--- config.mk ---
export PLATFORM = asap7
export DESIGN_NAME = bit_serializer_tx_flat
export DESIGN_NICKNAME = d
export VERILOG_FILES = /design/src/rtl/seq_det_pkg.sv /design/src/rtl/bit_serializer_tx_if.sv /design/src/rtl/ser_hold_buf.sv /design/src/rtl/bit_serializer_tx.sv /design/src/flat_wrapper.sv
export SDC_FILE = /design/constraint.sdc
export NUM_CORES = 1
export LEC_CHECK = 0
export ABC_AREA = 1
export BUFFER_PORTS_ARGS = -buffer_cell BUFx2_ASAP7_75t_R
export CORE_MARGIN = 1
export CORE_UTILIZATION = 40
export CORNER = WC
export DETAILED_ROUTE_END_ITERATION = 8
export PLACE_DENSITY_LB_ADDON = 0.12
export RECOVER_POWER = 100
export SLEW_MARGIN = 20
export SYNTH_ARGS = -nofsm -noshare
export SYNTH_HDL_FRONTEND = slang
export SYNTH_SLANG_ARGS = --single-unit
--- constraint.sdc ---
# times in ps, capacitances in fF
create_clock -name clk -period 705 [get_ports clk]
set_input_delay 176.25 -clock clk [delete_from_list [all_inputs] [get_ports clk]]
set_output_delay 176.25 -clock clk [all_outputs]
set_load 2 [all_outputs]
--- src/rtl/seq_det_pkg.sv ---
// Shared types and constants for the sequence-detector serial path.
// Holds the serializer FSM encoding and the default idle line level.
package seq_det_pkg;

  typedef enum logic {
    IDLE  = 1'b0,
    SHIFT = 1'b1
  } ser_state_t;

  localparam logic IDLE_BIT_DEF = 1'b0;

endpackage

--- src/rtl/bit_serializer_tx_if.sv ---
// Word handshake into the serializer.
// The producer is the master; the serializer is the slave.
interface bit_serializer_tx_if #(
  parameter int WIDTH = 8
);
  logic [WIDTH-1:0] in_data;
  logic             in_valid;
  logic             in_ready;

  modport master (
    output in_data,
    output in_valid,
    input  in_ready
  );

  modport slave (
    input  in_data,
    input  in_valid,
    output in_ready
  );
endinterface

--- src/rtl/ser_hold_buf.sv ---
// One-entry holding register with full flag.
// Written on accept while shifting, read on the drain edge.
module ser_hold_buf #(
  parameter int WIDTH = 8
) (
  input  logic             clk,
  input  logic             rst,
  input  logic             wr,
  input  logic [WIDTH-1:0] wdata,
  input  logic             rd,
  output logic [WIDTH-1:0] rdata,
  output logic             full,
  output logic             ready
);

  always_ff @(posedge clk or posedge rst) begin
    if (rst) begin
      rdata <= '0;
      full  <= 1'b0;
    end else if (wr) begin
      rdata <= wdata;
      full  <= 1'b1;
    end else if (rd) begin
      full  <= 1'b0;
    end
  end

  assign ready = !full;

endmodule

--- src/rtl/bit_serializer_tx.sv ---
// Parallel-to-serial front end feeding the 1010 detector.
// Streams words back-to-back through a one-word holding buffer.
module bit_serializer_tx
  import seq_det_pkg::*;
#(
  parameter int   WIDTH     = 8,
  parameter int   MSB_FIRST = 1,
  parameter logic IDLE_BIT  = IDLE_BIT_DEF
) (
  input  logic                 clk,
  input  logic                 rst,
  bit_serializer_tx_if.slave   s,
  output logic                 x,
  output logic                 x_valid,
  output logic                 word_done,
  output logic                 busy
);

  localparam int CW = $clog2(WIDTH);
  localparam logic [CW-1:0] LAST = CW'(WIDTH - 1);

  ser_state_t       state;
  logic [WIDTH-1:0] sh;
  logic [WIDTH-1:0] hdata;
  logic [CW-1:0]    cnt;
  logic             hfull;
  logic             hrdy;
  logic             acc;
  logic             last;
  logic             head;

  assign s.in_ready = hrdy && !rst;
  assign acc        = s.in_valid && s.in_ready;
  assign last       = (state == SHIFT) && (cnt == LAST);
  assign head       = (MSB_FIRST != 0) ? sh[WIDTH-1] : sh[0];

  ser_hold_buf #(.WIDTH(WIDTH)) u_hold (
    .clk   (clk),
    .rst   (rst),
    .wr    (acc && (state == SHIFT) && !last),
    .wdata (s.in_data),
    .rd    (last && hfull),
    .rdata (hdata),
    .full  (hfull),
    .ready (hrdy)
  );

  always_ff @(posedge clk or posedge rst) begin
    if (rst) begin
      state <= IDLE;
      sh    <= '0;
      cnt   <= '0;
    end else begin
      unique case (state)
        IDLE: begin
          if (acc) begin
            sh    <= s.in_data;
            cnt   <= '0;
            state <= SHIFT;
          end
        end
        SHIFT: begin
          if (!last) begin
            sh  <= (MSB_FIRST != 0) ? (sh << 1) : (sh >> 1);
            cnt <= cnt + CW'(1);
          end else if (hfull) begin
            // buffered word wins; in_ready is low so no accept collides
            sh  <= hdata;
            cnt <= '0;
          end else if (acc) begin
            sh  <= s.in_data;
            cnt <= '0;
          end else begin
            state <= IDLE;
          end
        end
        default: state <= IDLE;
      endcase
    end
  end

  assign x         = (state == SHIFT) ? head : IDLE_BIT;
  assign x_valid   = (state == SHIFT);
  assign word_done = last;
  assign busy      = (state == SHIFT) || hfull;

endmodule

--- src/flat_wrapper.sv ---
// flat-port wrapper written by rule: the top's interface ports become plain ports
module bit_serializer_tx_flat import seq_det_pkg::*;
#(
  parameter int   WIDTH     = 8,
  parameter int   MSB_FIRST = 1,
  parameter logic IDLE_BIT  = IDLE_BIT_DEF
)
  (clk, rst, x, x_valid, word_done, busy, s_in_data, s_in_valid, s_in_ready);
  bit_serializer_tx_if #(.WIDTH(WIDTH)) s_i ();
  input  logic clk;
  input  logic rst;
  output logic x;
  output logic x_valid;
  output logic word_done;
  output logic busy;
  input wire logic [$bits(s_i.in_data)-1:0] s_in_data;
  input wire logic [$bits(s_i.in_valid)-1:0] s_in_valid;
  output wire logic [$bits(s_i.in_ready)-1:0] s_in_ready;
  assign s_i.in_data = s_in_data;
  assign s_i.in_valid = s_in_valid;
  assign s_in_ready = s_i.in_ready;
  bit_serializer_tx #(.WIDTH(WIDTH), .MSB_FIRST(MSB_FIRST), .IDLE_BIT(IDLE_BIT)) u_core (.clk(clk), .rst(rst), .s(s_i), .x(x), .x_valid(x_valid), .word_done(word_done), .busy(busy));
endmodule
==> Word level (Yosys, flattened, before mapping) <==
Cells that the tools add are included.
{ "word_totals": {"elab_cells": 34, "output_inout_bits": 5, "ff_bits": 21} }
{ "op_classes": {"add_sub_neg": 1, "reduce_logical": 11, "eq_ne": 1, "n_bitwise": 1, "muxes": 15} }
{ "op_table": {"columns": ["cell", "n"], "rows": [
  ["$mux W8", 3],
  ["$pmux W8 S2", 1],
  ["$mux W3", 3],
  ["$logic_and A1 B1 Y1", 6],
  ["$mux W1", 6],
  ["$pmux W3 S2", 1],
  ["$add A3 B1 Y3 const B", 1],
  ["$eq A3 B3 Y1 const B", 1],
  ["$logic_not A1 Y1", 3],
  ["$pmux W1 S2", 1],
  ["$reduce_bool A2 Y1", 1],
  ["$logic_or A1 B1 Y1", 1],
  ["$not A1 Y1", 1]
]} }

==> Logic depth before layout (Yosys ltp) <==
Gate-level depths: netlist of the first run.
{ "logic_depth": {"word_depth": 7, "mapped_depth": 6, "mapped_depth_nobuf": 6} }

==> Modules after synthesis <==
From an unflattened synthesis of the first run, not the netlist that was laid out.
{ "hier_totals": {"cells_unflattened": 146, "hier_area_um2": 20.237} }
{ "modules_own_cells": {"columns": ["mod", "cells_each", "area_each_um2", "seq_area_each_um2", "instances"], "rows": [
  ["bit_serializer_tx", 106, 13.953, 4.549, 1],
  ["ser_hold_buf", 40, 6.284, 3.412, 1]
]} }

==> Worst setup path before layout of the first run <==
No wires, ideal clock.
{ "synth_timing": {"path_kind": "register -> output", "from": "register u_core.state, in the netlist u_core.x_valid", "to": "output port word_done", "required_ps": 528.8, "path_stages_with_launch": 5, "setup_slack_ps": 256.0, "t_arrival_ps": 272.7, "n_path_buf": 1, "path_cell_list": "DFFASRHQNx1 INVx2 NAND3x1 BUFx3 INVx1"} }
{ "synth_via": {"elab_chain_len": 1} }
{ "synth_rtl": {"columns": ["element", "line", "text"], "rows": [
  ["start, declared", "bit_serializer_tx.sv:22", "ser_state_t state;"],
  ["start signal, assigned", "bit_serializer_tx.sv:50", "state <= IDLE;"],
  ["start signal, assigned", "bit_serializer_tx.sv:59", "state <= SHIFT;"],
  ["start signal, assigned", "bit_serializer_tx.sv:74", "state <= IDLE;"],
  ["$logic_and A1 B1 Y1", "bit_serializer_tx.sv:34", "assign last = (state == SHIFT) && (cnt == LAST);"],
  ["end, declared", "flat_wrapper.sv:14", "output logic word_done;"]
]} }
No other way between the ends.

==> Final worst setup path of the first run <==
{ "layout_timing": {"from": "register u_core.cnt[0]", "to": "output port word_done"} }
{ "layout_via": {"elab_chain_len": 2} }
{ "layout_rtl": {"columns": ["element", "line", "text"], "rows": [
  ["start, declared", "bit_serializer_tx.sv:25", "logic [CW-1:0] cnt;"],
  ["start signal, assigned", "bit_serializer_tx.sv:65", "cnt <= cnt + CW'(1);"],
  ["$eq A3 B3 Y1", "bit_serializer_tx.sv:34", null],
  ["$logic_and A1 B1 Y1", "bit_serializer_tx.sv:34", null]
]} }
No other way between the ends.

==> results of run 1 <==
## cells in the mapped netlist, drive strengths merged
cell | number | share of area
AND3 | 10 | 0.045
OR3 | 1 | 0.0045
NAND2 | 20 | 0.12
AOI22 | 1 | 0.0076
AOI21 | 8 | 0.049
INV | 14 | 0.037
XOR2 | 1 | 0.0083
OA21 | 1 | 0.0053
BUF | 6 | 0.030
AO21 | 8 | 0.036
OAI21 | 20 | 0.12
NOR2 | 21 | 0.10
DFFASRHQN | 21 | 0.41
TIEHI | 1 | 0.0023
NAND3 | 2 | 0.017
## routing by layer
layer / wire, um / part of all wire / vias up
M1: - / - / 486
M2: 142 / 0.40 / 713
M3: 175 / 0.50 / 44
M4: 26 / 0.074 / 11
M5: 7 / 0.020 / 0
M6: 0 / 0 / 0
M7: 0 / 0 / -
## where the power goes
| part | total [uW] | leakage, uW | switching, uW | internal [uW] |
|---|---|---|---|---|
| sequential | 56.6 | 0.0472 | 10.9 | 45.7 |
| clock | 12.7 | 0.00377 | 8.23 | 4.51 |
| combinational | 77.5 | 0.146 | 46.6 | 30.8 |
| total | 147 | 0.197 | 65.7 | 81.1 |
## critical path: cells and delay by family, from the launching register on
kind / cells / cell delay (ps)
flops: 1 / 121
simple gates: 2 / 146
buf+inv: 2 / 72
## logic make-up after synthesis
group | count (synthesis) | synth area share
and+or+nand+nor | 54 | 0.290
xor gates and xnor gates | 1 | 0.00834
AOI/OAI and AO/OA | 38 | 0.219
DFF | 21 | 0.414
other | 1 | 0.00227
buffers and inverters | 20 | 0.0667
## flip-flops by register name, indices dropped and copies added, names as in the netlist
name / flops
u_core.sh: 8
u_core.u_hold.full: 1
u_core.x_valid: 1
u_core.u_hold.rdata: 8
u_core.cnt: 3
## per-stage QoR
step	setup slack, ps	util
finish	121	0.483
global placement	203	0.482
CTS	106	0.488
global route	99.7	0.483
detailed placement	197	0.482
floorplan	256	-
## worst max path at each step
| stage | from | to | slack, ps | cells past startpoint |
|---|---|---|---|---|
| 2_1_floorplan | u_core.x_valid | word_done | 256 | 4 |
| 3_3_place_gp | u_core.cnt[0] | word_done | 203 | 4 |
| 3_5_place_dp | u_core.cnt[0] | word_done | 197 | 4 |
| 4_1_cts | u_core.cnt[0] | word_done | 106 | 4 |
| 5_1_grt | u_core.cnt[0] | word_done | 100 | 4 |
| 6_report | u_core.cnt[0] | word_done | 121 | 4 |
## layout make-up
type                    count  area [um2]
inverters                  14       0.685
clock buffers               4       0.292
repair buffers             18        1.31
fillers                   275        24.0
multi-input cells          93        9.71
well taps                  50        1.46
flip-flops and latches     21        7.96
tie cells                  21       0.919
==> metrics.yaml, run 1 <==
final_common_cell: "BUFx2"
grt_pass1_wl_um: 579
timing.rr.end: "u_core.u_hold.full"
grt_max_degree: 22
hold_start: "u_core.u_hold.rdata[0]"
use_m2: 0.134
fin_nets: 183
clkLatencyLatePin_ps: 69
drc: 0
setup_tns_ps: 0
slew_viol_final: 0
gr-usage-all-layers: 0.0591
cp-start-kind: "flip-flop"
regToRegSetupSlack_ps: 238
synth_area_um2: 19.2
worst_clock_skew_ps: 5.90
vdd.ir_drop.worst_mv: 1.08
reg2reg_from: "u_core.cnt[0]"
whs_path_depth: 1
finalPower_uw: 147
hold_buffers: 0
worst_slew_pin_slew_ps: 208
end_kind: "output port"
vias_per_cell: 5.67
worstRegToRegCells: 5
maxSlewHeadroom: 0.351
start_util: 0.415
drtAntennaViolNets: 0
rsz0062_at_grt: "false"
drt_iter0_drc: 37
postCtsSetupBuffers: 0
placed_cell_area_um2: 22.3
fmax_mhz: 1710
p_per_area_nw_per_um2: 6580
cts.sinks: 21
first_pass_iters: 3
final_cell_mix: "BUFx2 (22), NOR2x1 (21), DFFASRHQNx1 (21), TIEHIx1 (21), OAI21x1 (20)"
hold_path_class: "flip-flop to flip-flop"
holdWs_ps: 86.9
status: "finished clean"
setup_violations: 0
port_buffers: 15
crit_type: "flip-flop to output port"
critical_path.max_fanout: 12
ys_seq_area_frac: 0.414
gp_congestion: 0.489
routed_wl_um: 352
ys_types: 21
yosysWarnings: 1
syn_avg_cell_area_um2: 0.142
avgRoutedWirePerCell_um: 1.59
num_rows: 25
hold_end: "u_core.u_hold.rdata[0]"
timing.final.crit_share: 0.829
dr_total_vias: 1254
cts_buffers: 3
htree_levels: 1
detailed_place_hpwl_um: 251
die_area_um2: 79.8
slowest_stage: "DFFASRHQNx1"
clockBufferDepth: 2
die_y_um: 8.93
core_area_um2: 46.3
p_leak_uw: 0.197
cts_tree: "built"
clk_pin_slew_worst_paths_ps: 54
grt_pass1_vias: 1226
finalHoldViolCount: 0
die_w_um: 8.93
final_cell_area_um2: 22.3
place_inst: 217
critPathRequiredTime_ps: 529
m4_usage: 0.0178
grt_overflow: 0
ioPinCount: 16
post-route-min-period_ps: 584
postSynthCellCount: 135
drive_gt1_frac: 0.205
crit_chain: "NOR2x1 -> NAND3x1 -> INVx1 -> BUFx2"
stdcell_count: 221
busiest_layer: "M2"
area_delta_synth_final_pct: 16.1
cap_violations: 0
cts_root_buf: "BUFx2"
max_stage_delay_ps: 121
worstPathArrival_ps: 408
antennaDiodeCount: 0
cts_resized: 0
grt_use_m3: 0.121
yosys_register_bits: 21
Note: power is estimated with default switching activity, not from simulation.
==> run 2, diff against run 1 <==
- clock period: 705 -> 610 ps (I/O delays scaled with it)
==> run 2 against run 1 <==
Critical path depth unchanged. Worst setup slack got worse by 66 ps. Sequential power grew 20%. First-iteration DRC count down 59%. Highest routed layer unchanged.
==> metrics.yaml, run 2 (synthesized netlist as in run 1, its figures left out) <==
status: "finished clean"
cts.sinks: 21  # unchanged
hold_path_class: "flip-flop to flip-flop"
gr-usage-all-layers: 0.0600  # +0.000915
cp-start-kind: "flip-flop"
port_buffers: 15  # unchanged
final_common_cell: "BUFx2"
p_leak_uw: 0.200  # +1.7%
grt_overflow: 0  # unchanged
setup_tns_ps: 0  # unchanged
fmax_mhz: 1800
die_y_um: 8.93  # unchanged
fin_util: 0.487  # +0.00409
end_kind: "output port"
crit_type: "flip-flop to output port"
hold_buffers: 0  # unchanged
drc: 0  # unchanged
grt_pass1_vias: 1199  # -2.2%
gp_congestion: 0.504  # +3.2%
clockBufferDepth: 2  # unchanged
vias_per_cell: 5.58  # -1.6%
htree_levels: 1  # unchanged
grt_pass1_wl_um: 587  # +1.4%
multi_input_area_um2: 9.83  # +1.2%
worstPathArrival_ps: 403  # -5 ps
num_rows: 25  # unchanged
rsz0062_at_grt: "false"
area_delta_synth_final_pct: 17.1
maxSlewHeadroom: 0.337  # -0.0138
setup_violations: 0  # unchanged
critical_path.max_fanout: 7  # -5
p_per_area_nw_per_um2: 7600  # +15%
route.m4.wl_um: 22  # -15%
worst_slew_pin_slew_ps: 212  # +4.43 ps
timing.final.crit_share: 0.911
reg_top3: "u_core.sh x8, u_core.u_hold.rdata x8, u_core.cnt x3"
wl_m2_um: 140  # -1.4%
area.sequential_um2: 7.96  # unchanged
pre_cts_ws_ps: 152  # -45.6 ps
drt_iter0_drc: 15  # -59%
critPathRequiredTime_ps: 458  # -71 ps
cts_buffers: 3  # unchanged
final_cell_mix: "BUFx2 (23), DFFASRHQNx1 (21), TIEHIx1 (21)"
detailed_place_hpwl_um: 261  # +4.0%
die_area_um2: 79.8  # unchanged
cts_root_buf: "BUFx2"
ioPinCount: 16  # unchanged
clkLatencyLatePin_ps: 69  # about the same
cts_resized: 0  # unchanged
m3_length_um: 173  # -1.1%
die_w_um: 8.93  # unchanged
drive_gt1_frac: 0.221  # +0.0163
routed_wl_um: 347  # -1.4%
slew_viol_final: 0  # unchanged
start_util: 0.415  # unchanged
placed_cell_area_um2: 22.4  # +0.33%
final_cell_area_um2: 22.5  # +0.85%
final.setup.worst_slack_ps: 54.2  # -66.4 ps
dr_total_vias: 1239  # -1.2%
avgRoutedWirePerCell_um: 1.56  # -1.9%
postCtsSetupBuffers: 0  # unchanged
holdWs_ps: 86.2  # -0.769 ps
cap_violations: 0  # unchanged
drtAntennaViolNets: 0  # unchanged
cts_tree: "built"
worst_clock_skew_ps: 6.07  # +0.170 ps
fin_nets: 184  # +0.55%
fill_cells: 272  # -1.1%
vdd.ir_drop.worst_mv: 1.47  # +36%
finalHoldViolCount: 0  # unchanged
first_pass_iters: 2  # -1
grt_max_degree: 22  # unchanged
antennaDiodeCount: 0  # unchanged
core_area_um2: 46.3  # unchanged
post-route-min-period_ps: 556
clk_pin_slew_worst_paths_ps: 56  # +2 ps
[run 2: cell types whose count changed in the layout (fill, tap and decap cells not counted), sizes merged]
cell,change
BUF,+1
[run 2: path summary, 6_finish.rpt]
kind	startpoint	endpoint	slack (ps)	cells after the start
min reg2reg	u_core.u_hold.rdata[0]	u_core.sh[0]	86	1
max in group asynchronous	rst	u_core.u_hold.rdata[1]	426	3
min	u_core.u_hold.rdata[0]	u_core.sh[0]	86	1
max	u_core.x_valid	word_done	54	4
min in group asynchronous	rst	u_core.x_valid	141	3
max reg2reg	u_core.x_valid	u_core.u_hold.full	109	6
[run 2: per-stage QoR]
step | power [uW] | cells
finish | 171 | 222
global route | 179 | 222
CTS | 173 | 222
detailed placement | 159 | 218
global placement | 158 | 218
floorplan | 148 | 155
[run 2: area by class of cell]
cell class,instances,area share
Tap cell,50,0.0647
Sequential cell,21,0.353
Inverter,14,0.0304
Clock buffer,4,0.0129
Timing Repair Buffer,19,0.0615
Multi-Input combinational cell,93,0.436
Tie cell,21,0.0408
[run 2: worst max-delay path, cell delays in order, from the launching register on]
cell and delay (ps):
DFFASRHQNx1 149, INVx1 81, NAND3x1 49, INVx1 19, BUFx2 35
[run 2: where the power goes]
| group | leakage [uW] | internal, uW | switching (uW) | total, uW |
|---|---|---|---|---|
| logic | 0.149 | 36.1 | 52.3 | 88.5 |
| clock network | 0.00377 | 5.21 | 9.67 | 14.9 |
| registers | 0.0472 | 52.9 | 14.8 | 67.7 |
[run 2: per-layer routing]
metal / GRT usage / part of all wire
M2: 0.141 / 0.40
M3: 0.120 / 0.50
M4: 0.0136 / 0.063
M5: 0.0176 / 0.026
M6: 0 / 0
M7: 0 / 0
